## src/rtl/register_dump_reader_if.sv

```systemverilog
// Read port toward the register file plus the valid/ready dump stream.
// The reader owns the master modport; the register file and the sink share the slave side.
interface register_dump_reader_if #(
  parameter int DATA_WIDTH = 16,
  parameter int ADDR_WIDTH = 3
);
  logic [ADDR_WIDTH-1:0] readAddress;
  logic [DATA_WIDTH-1:0] readData;
  logic [DATA_WIDTH-1:0] outData;
  logic [ADDR_WIDTH-1:0] outAddr;
  logic                  outLast;
  logic                  outValid;
  logic                  outReady;

  modport master (
    output readAddress,
    input  readData,
    output outData,
    output outAddr,
    output outLast,
    output outValid,
    input  outReady
  );

  modport slave (
    input  readAddress,
    output readData,
    input  outData,
    input  outAddr,
    input  outLast,
    input  outValid,
    output outReady
  );
endinterface

```

## src/rtl/register_dump_reader.sv

```systemverilog
// Walks register addresses 0..COUNT-1 and streams each word, tagged with its address.
// Define REGDUMP_CHECKSUM_EN to append a modulo-2^DATA_WIDTH checksum word after the last register.
module register_dump_reader #(
  parameter int DATA_WIDTH = 16,
  parameter int ADDR_WIDTH = 3,
  parameter int COUNT      = 8
) (
  input  logic                   clock,
  input  logic                   reset,
  input  logic                   start,
  register_dump_reader_if.master bus,
  output logic                   busy,
  output logic                   done
);

  localparam logic [ADDR_WIDTH-1:0] LAST_ADDR = ADDR_WIDTH'(COUNT - 1);

`ifdef REGDUMP_CHECKSUM_EN
  typedef enum logic [2:0] {IDLE, READ, SEND, SUM, DONE} state_t;
`else
  typedef enum logic [2:0] {IDLE, READ, SEND, DONE} state_t;
`endif

  state_t                state_q, state_d;
  logic [ADDR_WIDTH-1:0] addr_q, addr_d;
  logic [DATA_WIDTH-1:0] data_q, data_d;
  logic [ADDR_WIDTH-1:0] oaddr_q, oaddr_d;
  logic                  last_q, last_d;
  logic                  valid_q, valid_d;
  logic                  hs;
`ifdef REGDUMP_CHECKSUM_EN
  logic [DATA_WIDTH-1:0] sum_q, sum_d;
`endif

  assign hs = valid_q && bus.outReady;

  always_ff @(posedge clock or posedge reset) begin
    if (reset) begin
      state_q <= IDLE;
      addr_q  <= '0;
      data_q  <= '0;
      oaddr_q <= '0;
      last_q  <= 1'b0;
      valid_q <= 1'b0;
`ifdef REGDUMP_CHECKSUM_EN
      sum_q   <= '0;
`endif
    end else begin
      state_q <= state_d;
      addr_q  <= addr_d;
      data_q  <= data_d;
      oaddr_q <= oaddr_d;
      last_q  <= last_d;
      valid_q <= valid_d;
`ifdef REGDUMP_CHECKSUM_EN
      sum_q   <= sum_d;
`endif
    end
  end

  always_comb begin
    state_d = state_q;
    addr_d  = addr_q;
    data_d  = data_q;
    oaddr_d = oaddr_q;
    last_d  = last_q;
    valid_d = valid_q;
`ifdef REGDUMP_CHECKSUM_EN
    sum_d   = sum_q;
`endif
    unique case (state_q)
      IDLE: begin
        if (start) begin
          addr_d  = '0;
`ifdef REGDUMP_CHECKSUM_EN
          sum_d   = '0;
`endif
          state_d = READ;
        end
      end
      READ: begin
        data_d  = bus.readData;
        oaddr_d = addr_q;
        valid_d = 1'b1;
`ifdef REGDUMP_CHECKSUM_EN
        last_d  = 1'b0;
`else
        last_d  = (addr_q == LAST_ADDR);
`endif
        state_d = SEND;
      end
      SEND: begin
        if (hs) begin
          valid_d = 1'b0;
`ifdef REGDUMP_CHECKSUM_EN
          sum_d   = sum_q + data_q;
`endif
          // Terminal compare precedes the increment so addr never wraps.
          if (addr_q == LAST_ADDR) begin
`ifdef REGDUMP_CHECKSUM_EN
            // Checksum word follows back-to-back; valid stays high.
            data_d  = sum_q + data_q;
            oaddr_d = '0;
            last_d  = 1'b1;
            valid_d = 1'b1;
            state_d = SUM;
`else
            state_d = DONE;
`endif
          end else begin
            addr_d  = addr_q + 1'b1;
            state_d = READ;
          end
        end
      end
`ifdef REGDUMP_CHECKSUM_EN
      SUM: begin
        if (hs) begin
          valid_d = 1'b0;
          state_d = DONE;
        end
      end
`endif
      DONE: begin
        // Park the read port at 0 and drop the stale last flag for the idle period.
        addr_d  = '0;
        last_d  = 1'b0;
        state_d = IDLE;
      end
      default: state_d = IDLE;
    endcase
  end

  assign bus.readAddress = addr_q;
  assign bus.outData     = data_q;
  assign bus.outAddr     = oaddr_q;
  assign bus.outLast     = last_q;
  assign bus.outValid    = valid_q;
  assign busy            = (state_q != IDLE) && (state_q != DONE);
  assign done            = (state_q == DONE);

endmodule
```

## src/flat_wrapper.sv

```systemverilog
// flat-port wrapper written by rule: the top's interface ports become plain ports
module register_dump_reader_flat 
#(
  parameter int DATA_WIDTH = 16,
  parameter int ADDR_WIDTH = 3,
  parameter int COUNT      = 8
)
  (clock, reset, start, busy, done, bus_readAddress, bus_readData, bus_outData, bus_outAddr, bus_outLast, bus_outValid, bus_outReady);
  register_dump_reader_if #(.DATA_WIDTH(DATA_WIDTH), .ADDR_WIDTH(ADDR_WIDTH)) bus_i ();
  input  logic clock;
  input  logic reset;
  input  logic start;
  output logic busy;
  output logic done;
  output wire logic [$bits(bus_i.readAddress)-1:0] bus_readAddress;
  input wire logic [$bits(bus_i.readData)-1:0] bus_readData;
  output wire logic [$bits(bus_i.outData)-1:0] bus_outData;
  output wire logic [$bits(bus_i.outAddr)-1:0] bus_outAddr;
  output wire logic [$bits(bus_i.outLast)-1:0] bus_outLast;
  output wire logic [$bits(bus_i.outValid)-1:0] bus_outValid;
  input wire logic [$bits(bus_i.outReady)-1:0] bus_outReady;
  assign bus_readAddress = bus_i.readAddress;
  assign bus_i.readData = bus_readData;
  assign bus_outData = bus_i.outData;
  assign bus_outAddr = bus_i.outAddr;
  assign bus_outLast = bus_i.outLast;
  assign bus_outValid = bus_i.outValid;
  assign bus_i.outReady = bus_outReady;
  register_dump_reader #(.DATA_WIDTH(DATA_WIDTH), .ADDR_WIDTH(ADDR_WIDTH), .COUNT(COUNT)) u_core (.clock(clock), .reset(reset), .start(start), .bus(bus_i), .busy(busy), .done(done));
endmodule
```

## config.mk

```make
export PLATFORM = asap7
export DESIGN_NAME = register_dump_reader_flat
export DESIGN_NICKNAME = d
export VERILOG_FILES = /design/src/rtl/register_dump_reader_if.sv /design/src/rtl/register_dump_reader.sv /design/src/flat_wrapper.sv
export SDC_FILE = /design/constraint.sdc
export NUM_CORES = 1
export LEC_CHECK = 0
export BUFFER_PORTS_ARGS = -buffer_cell BUFx4_ASAP7_75t_R
export CAP_MARGIN = 10
export CORE_MARGIN = 0.5
export CORE_UTILIZATION = 39
export CORNER = BC
export CTS_CLUSTER_SIZE = 24
export DETAILED_ROUTE_END_ITERATION = 6
export REMOVE_ABC_BUFFERS = 1
export SYNTH_ARGS = -nofsm -noshare
export SYNTH_HDL_FRONTEND = slang
export SYNTH_SLANG_ARGS = --single-unit
```

## constraint.sdc

```tcl
# times in ps, capacitances in fF
create_clock -name clock -period 340 [get_ports clock]
set_input_delay 17 -clock clock [delete_from_list [all_inputs] [get_ports clock]]
set_output_delay 17 -clock clock [all_outputs]
set_load 3 [all_outputs]
```

==> out/summary.txt, run 1 <==
F_max -> 4020 MHz
Worst-Margin Slew -> 161 ps
Setup bufs post-CTS -> 0
Post-synth ARST share -> 100%
Reg-to-Reg End -> u_core.bus.readAddress[1]$_DFFE_PP0P_
Share of layout cells above drive strength 1 -> 39.8%
Latest clock arrival within the worst-skew pair -> 37 ps
Largest net degree at the start of global routing -> 28
Top FF cell, synth -> DFFASRHQNx1
Critical hold path startpoint -> start
# setup viols final -> 0
Syn Area/Cell -> 0.142 sq um
Sw frac -> 37.6%
Clk pwr share -> 9.1%
Leading area contributor after synthesis -> DFFASRHQNx1
Hold path endpoint -> u_core.state_q[0]$_DFFE_PP0P_
List of most frequent post-synthesis cells -> INVx1, DFFASRHQNx1, OR3x1, OA21x2, BUFx3
# clock sinks -> 26
Via density -> 5.61
Pwr dens -> 25800 nW/um^2
Detailed-route via count -> 1379
Die width -> 7.84 um
Status -> complete, no violations
Antenna Violating Nets Remaining -> 0
CTS buffer count -> 3
Flop pwr share -> 33.1%
CORE AREA -> 45.6 sq um
Max clock buf depth -> 2
CTS tree -> done
Comb pwr share -> 57.8%
Clock period minus worst slack -> 249 ps
Synth Cell Area -> 18.2 sq um
Maximum fanout along the worst path -> 23
Synth area leaders -> DFFASRHQNx1, OA21x2, OR3x1
Hold Crit Class -> in2reg
I/O pins -> 46
Crit start category -> register
Worst-path clk slew -> 32 ps
Cells after Synth -> 128
Final WL -> 351 um
Area growth syn-to-layout -> 38.6%
First-pass GRT wire length -> 566 um
Required time worst endpoint -> 323 ps
Sum Neg Setup Slack -> 0 ps
Int Pwr -> 408 uW
Slew HR -> 49.8%
Site Rows -> 25
Max-cap violations -> 0
Worst Hold Path Cells -> 4
Global placer's final weighted congestion -> 0.516
Most numerous cell in the Yosys netlist -> INVx1
Fin. Hold Viols -> 0
Global Route Usage Sum -> 7.55%
Crit Path Class -> reg2out
Global route total overflow -> 0
Initial core utilization -> 40.0%
Area share of the largest cell type after synthesis -> 54.1%
Wire length per cell -> 1.43 um
Sw power -> 245 uW
Detailed Routing Iterations Pass 1 -> 3
VDD IR max -> 0.00398 V
CTS H-tree lvls -> 1
CP endpoint kind -> primary output
Synth cell types -> 23
Die Ht -> 7.84 um
Clk_skew -> 3.53 ps
Flop-to-flop setup slack -> 143 ps
Worst hold margin -> 8.76 ps
Nets@finish -> 217
RSZ-0062 raised after global routing -> false
Post-route DRC violation count -> 0
Critical R2R Launch -> u_core.state_q[1]$_DFFE_PP0P_
ANT cells -> 0
CP Data Arrival Time -> 232 ps
Die area -> 61.4 sq um
Root buffer cell -> BUFx2
Max Slew Vio Count -> 0
Seq/Total Area, Yosys -> 54.1%
Worst Reg-to-Reg Cells -> 4
Port bufs -> 45
DRT iter0 DRCs -> 27
Synth Warn # -> 1
Final HPWL DP -> 240 um
Lkg Pwr -> 12.2 nW
#FFs+latches synth -> 26
Number of global-route vias before repair -> 1353
Period utilization -> 73.1%
[worst max-delay path by stage]
stage                                                        to  cells after the start                          start
final                                                      busy                      4  u_core.state_q[1]$_DFFE_PP0P_
after global routing                                       busy                      4  u_core.state_q[1]$_DFFE_PP0P_
after CTS                                                  busy                      4  u_core.state_q[1]$_DFFE_PP0P_
after detailed placement                                   busy                      4  u_core.state_q[1]$_DFFE_PP0P_
after global placement                                     busy                      4  u_core.state_q[1]$_DFFE_PP0P_
after floorplan           u_core.bus.readAddress[2]$_DFFE_PP0P_                      4  u_core.state_q[0]$_DFFE_PP0P_
[per-layer routing]
metal	vias up	GRT usage (%)	routed length, um
M2	755	16.0	132
M5	0	3.83	23
M6	0	0	0
M7	-	0	0
M3	73	15.2	171
M4	31	1.90	24
M1	520	-	-
[final cells by class]
| cell class | count | area (sq um) |
|---|---|---|
| multi-input combinational | 64 | 6.36 |
| clock buffer | 4 | 0.394 |
| fill | 268 | 20.3 |
| timing repair buffer | 48 | 4.83 |
| sequential | 26 | 9.86 |
| tie | 26 | 1.14 |
| inverter | 28 | 1.24 |
| tap | 50 | 1.46 |
[critical path, stage by stage (launching register included)]
cell	delay, ps
DFFASRHQNx1	60
INVx1	57
AND2x2	38
OR2x2	17
BUFx4	20
[sequential cells by signal, summed over array words and instances, names as in the netlist]
name / count
u_core.bus.outData: 16
u_core.bus.outAddr: 3
u_core.bus.readAddress: 3
u_core.state_q: 2
u_core.bus.outLast: 1
u_core.bus.outValid: 1
[cell families (layout without fill, tap and decap cells)]
family | Yosys count | in the layout | share of synthesized area [%]
other cells | 1 | 26 | 0.240
simple gates | 31 | 31 | 15.0
compound gates | 33 | 33 | 19.8
buf+inv | 37 | 80 | 10.8
flops | 26 | 26 | 54.1
[power by group through the flow]
| stage | clock network [mW] | registers [mW] | logic (mW) |
|---|---|---|---|
| after CTS | 0.0616 | 0.217 | 0.379 |
| after global routing | 0.0644 | 0.219 | 0.390 |
| final | 0.0596 | 0.216 | 0.377 |
| after detailed placement | 0 | 0.221 | 0.376 |
| after floorplan | 0 | 0.230 | 0.243 |
| after global placement | 0 | 0.220 | 0.374 |
[cell usage in the layout (no fill, tap or decap)]
| cell type | n |
|---|---|
| AOI211x1 | 1 |
| OAI22x1 | 1 |
| DFFASRHQNx1 | 26 |
| AO21x1 | 3 |
| INVx1 | 27 |
| AOI21x1 | 2 |
| OA21x2 | 19 |
| BUFx4 | 45 |
| AOI22x1 | 1 |
| OR5x1 | 1 |
| AO32x1 | 1 |
| INVx2 | 1 |
| AND3x1 | 1 |
| BUFx8 | 1 |
| NOR2x1 | 2 |
| OR2x2 | 2 |
| TIEHIx1 | 26 |
| OA211x2 | 1 |
| AO22x1 | 1 |
| BUFx2 | 5 |
| OAI21x1 | 3 |
| BUFx3 | 1 |
| NAND2x1 | 1 |
| OR3x1 | 21 |
| AND2x2 | 3 |
[metrics by stage]
stage / util (%) / setup slack, ps / area (sq um) / total power, mW / instances
after floorplan: - / 143 / 18.6 / 0.472 / 144
after global placement: 54.3 / 139 / 24.7 / 0.594 / 240
after detailed placement: 54.3 / 137 / 24.7 / 0.597 / 240
after CTS: 55.5 / 90.8 / 25.3 / 0.657 / 246
after global routing: 55.5 / 82.8 / 25.3 / 0.673 / 246
final: 55.5 / 91.4 / 25.3 / 0.653 / 246
[repair_timing]
| item | CTS | global route |
|---|---|---|
| gates resized for setup | 0 | 0 |
| hold buffers | 2 | 0 |
| hold endpoints to repair | 2 | 0 |
Power figures use the tool's default switching activity.
==> inputs of run 2 (changes only) <==
clock period = 245 ps   (was 340 ps; I/O delays follow)
==> out/summary.txt, run 2 (same netlist as run 1, synthesis figures left out) <==
Nets@finish -> 218
Dpl cell area -> 24.8 sq um
Via density -> 5.59
Critical path buffers and inverters -> 2
Crit-path max cell delay -> 60 ps
Status -> complete, no violations
Global placer's final weighted congestion -> 0.528
Hold Buf Count CTS -> 2
Inst Count DP -> 241
Sw frac -> 37.5%
Post-cts resize count -> 0
Flop pwr share -> 32.9%
Setup bufs post-CTS -> 0
Int Pwr -> 568 uW
Root buffer cell -> BUFx2
Die area -> 61.4 sq um
I/O pins -> 46
Pwr dens -> 35900 nW/um^2
Post-Layout Inst Area -> 25.4 sq um
Final HPWL DP -> 262 um
Max-cap violations -> 0
Detailed Routing Iterations Pass 1 -> 2
Most common cell after layout, fill and taps aside -> BUFx4
Crit. path cell count -> 4
Crit start category -> register
Post-route DRC violation count -> 0
Register area -> 9.86 sq um
Worst hold margin -> 3.01 ps
CTS tree -> done
Global Route Usage Sum -> 7.96%
DRT iter0 DRCs -> 47
F_max -> 4650 MHz
Die width -> 7.84 um
CTS H-tree lvls -> 1
Lkg Pwr -> 12.3 nW
Slew HR -> 49.6%
Comb pwr share -> 57.9%
Global route total overflow -> 0
Worst-path clk slew -> 33 ps
CORE AREA -> 45.6 sq um
Port bufs -> 45
# clock sinks -> 26
Wire length per cell -> 1.48 um
Clock period minus worst slack -> 215 ps
Fill count -> 248
Sw power -> 342 uW
Detailed-route via count -> 1381
# setup viols final -> 0
Share of layout cells above drive strength 1 -> 40.1%
Number of global-route vias before repair -> 1410
Period utilization -> 87.7%
Family with the most delay on the worst path -> flip-flops
CP Data Arrival Time -> 203 ps
Initial core utilization -> 40.0%
Crit path max-delay cell type -> DFFASRHQNx1
Clk pwr share -> 9.2%
Antenna Violating Nets Remaining -> 0
Max reg flops -> 16
Max clock buf depth -> 2
VDD IR max -> 0.00525 V
ANT cells -> 0
Worst Reg-to-Reg Cells -> 4
First-pass GRT wire length -> 607 um
Final WL -> 366 um
Hold Crit Class -> in2reg
Cell Count, Final, Fillers Out -> 247
Multi-input gate area -> 6.36 sq um
Sum Neg Setup Slack -> 0 ps
Clk_skew -> 3.87 ps
Final setup margin -> 30.2 ps
Crit-path cells -> INVx1 > AND2x2 > OR2x2 > BUFx4
Die Ht -> 7.84 um
Fin. Hold Viols -> 0
Area growth syn-to-layout -> 39.1%
Latest clock arrival within the worst-skew pair -> 38 ps
Largest net degree at the start of global routing -> 28
RSZ-0062 raised after global routing -> false
Worst Hold Path Cells -> 4
Max Slew Vio Count -> 0
Commonest cells after routing, fill and taps aside -> BUFx4, INVx1, DFFASRHQNx1, TIEHIx1, OR3x1
Site Rows -> 25
Dpl ws -> 76.4 ps
Required time worst endpoint -> 233 ps
Worst-Margin Slew -> 161 ps
CP endpoint kind -> primary output
Maximum fanout along the worst path -> 12
Crit Path Class -> reg2out
CTS buffer count -> 3
==> run 2: cell count changes in the layout (fill, tap and decap cells not counted) <==
cell,before,now
BUFx3,1,2
==> run 2: area by class of cell <==
class,count,share of cell area (%)
sequential,26,38.9
multi-input combinational,64,25.1
timing repair buffer,49,19.4
tap,50,5.75
inverter,28,4.89
tie,26,4.49
clock buffer,4,1.55
==> run 2: routing by layer <==
layer  up-vias  GRT usage, %  wire [um]
M1         522             -          -
M2         745          17.3        134
M3          82          16.4        184
M4          32          1.76         26
M5           0          3.31         20
M6           0             0          0
M7           -             0          0
==> run 2: power groups by stage <==
stage               registers (mW)  clock network (mW)  logic (mW)
floorplan                    0.318                   0       0.337
global placement             0.305                   0       0.522
detailed placement           0.305                   0       0.526
CTS                          0.300              0.0849       0.530
global route                 0.303              0.0890       0.548
finish                       0.299              0.0839       0.527
==> run 2: worst min-delay path, delay by kind of cell <==
family / cells / cell delay [ps]
buffers and inverters: 2 / 27
AO/OA/AOI/OAI: 1 / 8
AND/OR/NAND/NOR: 1 / 9
==> run 2: per-stage QoR <==
stage | total power [mW] | utilization (%)
4_1_cts | 0.915 | 55.6
5_1_grt | 0.940 | 55.6
2_1_floorplan | 0.655 | -
3_5_place_dp | 0.831 | 54.5
3_3_place_gp | 0.827 | 54.5
6_report | 0.910 | 55.6
==> run 2: final timing paths <==
path                                                  startpoint                                    end  slack [ps]
setup / recovery                   u_core.state_q[1]$_DFFE_PP0P_                                   busy          30
hold / removal                                             start          u_core.state_q[0]$_DFFE_PP0P_           3
setup reg to reg                   u_core.state_q[1]$_DFFE_PP0P_      u_core.bus.outData[7]$_DFFE_PP0P_          67
hold reg to reg            u_core.bus.readAddress[1]$_DFFE_PP0P_  u_core.bus.readAddress[1]$_DFFE_PP0P_          42
max in group asynchronous                                  reset     u_core.bus.outData[12]$_DFFE_PP0P_         203
min in group asynchronous                                  reset     u_core.bus.outData[15]$_DFFE_PP0P_          18
==> inputs of run 3 (changes only) <==
ABC_AREA = 1   (was default)
BUFFER_PORTS_ARGS = -buffer_cell BUFx2_ASAP7_75t_R   (was -buffer_cell BUFx4_ASAP7_75t_R)
==> out/summary.txt, run 3 <==
Area share of the largest cell type after synthesis -> 51.7%
CP Data Arrival Time -> 191 ps
Pwr dens -> 31200 nW/um^2
Detailed-route via count -> 1432
Crit Path Class -> reg2out
Port bufs -> 45
Maximum fanout along the worst path -> 11
Lkg Pwr -> 12.0 nW
Via density -> 4.96
Status -> complete, no violations
Worst-path clk slew -> 31 ps
I/O pins -> 46
Global placer's final weighted congestion -> 0.500
Worst-Margin Slew -> 160 ps
Final WL -> 331 um
Worst hold margin -> 7.62 ps
F_max -> 4910 MHz
Most common cell after layout, fill and taps aside -> BUFx2
Largest net degree at the start of global routing -> 32
Hold Crit Class -> in2reg
Seq/Total Area, Yosys -> 51.7%
RSZ-0062 raised after global routing -> false
# setup viols final -> 0
Initial core utilization -> 40.8%
Syn Area/Cell -> 0.141 sq um
First-pass GRT wire length -> 575 um
Required time worst endpoint -> 233 ps
# clock sinks -> 26
Final HPWL DP -> 232 um
Sum Neg Setup Slack -> 0 ps
Site Rows -> 25
Commonest cells after routing, fill and taps aside -> BUFx2, INVx1, DFFASRHQNx1, TIEHIx1, NOR2x1
Post-route DRC violation count -> 0
Setup bufs post-CTS -> 0
Max Slew Vio Count -> 0
Antenna Violating Nets Remaining -> 0
Detailed Routing Iterations Pass 1 -> 2
Root buffer cell -> BUFx2
Register area -> 9.86 sq um
Fin. Hold Viols -> 0
CP endpoint kind -> primary output
Nets@finish -> 260
Multi-input gate area -> 7.30 sq um
Top FF cell, synth -> DFFASRHQNx1
Critical path buffers and inverters -> 2
Global Route Usage Sum -> 6.75%
Max-cap violations -> 0
Max reg flops -> 16
Crit path max-delay cell type -> DFFASRHQNx1
Number of global-route vias before repair -> 1414
Crit-path max cell delay -> 68 ps
Period utilization -> 83.1%
Cells after Synth -> 135
VDD IR max -> 0.00556 V
Max clock buf depth -> 2
CORE AREA -> 46.7 sq um
Synth Warn # -> 1
Clk_skew -> 3.22 ps
M4 WL -> 24 um
Synth cell types -> 20
Synth area leaders -> DFFASRHQNx1, NOR2x1, AO21x1
Family with the most delay on the worst path -> flip-flops
DRT iter0 DRCs -> 6
CTS tree -> done
Die Ht -> 7.99 um
Synth Cell Area -> 19.1 sq um
List of most frequent post-synthesis cells -> INVx1, DFFASRHQNx1, NOR2x1, AO21x1, NAND2x1
Global route total overflow -> 0
Area growth syn-to-layout -> 44.0%
Post-synth ARST share -> 100%
DRT M2 WL -> 131 um
Share of layout cells above drive strength 1 -> 38.9%
Wire length per cell -> 1.15 um
Crit start category -> register
CTS H-tree lvls -> 1
#FFs+latches synth -> 26
Crit-path cells -> NOR2x2 > INVx1 > NAND2x1 > BUFx2
ANT cells -> 0
M3 wire len -> 163 um
Most numerous cell in the Yosys netlist -> INVx1
Fill count -> 259
Die width -> 7.99 um
CTS buffer count -> 3
Slew HR -> 49.9%
Die area -> 63.8 sq um
Leading area contributor after synthesis -> DFFASRHQNx1
Clock period minus worst slack -> 204 ps
Latest clock arrival within the worst-skew pair -> 37 ps
run 3: cell type report:
type,count,share of cell area [%]
tie,26,4.14
tap,50,5.31
sequential,26,35.9
timing repair buffer,81,21.8
clock buffer,4,1.43
inverter,29,4.78
multi-input combinational,73,26.6
run 3: metrics by stage:
step           utilization (%)  setup WS [ps]  power [mW]  instances  instance area [sq um]
6_report                  58.8           41.3       0.857        289                   27.4
5_1_grt                   58.8           36.0       0.887        289                   27.4
4_1_cts                   58.8           40.7       0.862        289                   27.4
3_5_place_dp              52.5           74.0       0.767        250                   24.5
3_3_place_gp              52.5           75.6       0.763        250                   24.5
2_1_floorplan                -           40.5       0.652        154                   19.6
run 3: cell families after synthesis:
group,count (synthesis),synth area share [%]
AOI/OAI and AO/OA,30,15.5
and+or+nand+nor,43,22.9
DFF,26,51.7
other,1,0.230
buffers and inverters,35,9.72
run 3: worst register-to-register path, delay by kind of cell (launching register included):
kind	cells	stage delay [ps]
flip-flops	1	68
AND/OR/NAND/NOR	2	54
AO/OA/AOI/OAI	1	13
buffers and inverters	1	32
run 3: what timing repair did:
action,4_1_cts,5_1_grt
gates resized for setup,0,0
hold endpoints to repair,19,0
hold buffers,35,0
run 3: metal layers:
layer	track usage [%]	share of wire [%]
M3	13.6	49
M2	14.9	40
M6	0	0
M7	0	0
M4	2.04	7.3
M5	2.34	3.6
run 3: path summary, 6_finish.rpt:
kind                                                start                                    end  cells after the start  slack (ps)
max in group asynchronous                           reset  u_core.bus.readAddress[0]$_DFFE_PP0P_                      2         208
min in group asynchronous                           reset     u_core.bus.outData[13]$_DFFE_PP0P_                      2           9
setup / recovery            u_core.state_q[0]$_DFFE_PP0P_                                   busy                      4          41
hold / removal                               bus_outReady          u_core.state_q[1]$_DFFE_PP0P_                      5           8
setup reg to reg            u_core.state_q[0]$_DFFE_PP0P_      u_core.bus.outData[0]$_DFFE_PP0P_                      4          66
hold reg to reg            u_core.bus.outLast$_DFFE_PP0P_         u_core.bus.outLast$_DFFE_PP0P_                      2          47
run 3: power by group:
| part | switching, mW | internal (mW) | total [mW] | leakage [nW] |
|---|---|---|---|---|
| logic | 0.273 | 0.195 | 0.468 | 8.78 |
| clock network | 0.0477 | 0.0352 | 0.0829 | 0.283 |
| registers | 0.0634 | 0.243 | 0.306 | 2.90 |
| total | 0.384 | 0.473 | 0.857 | 12.0 |
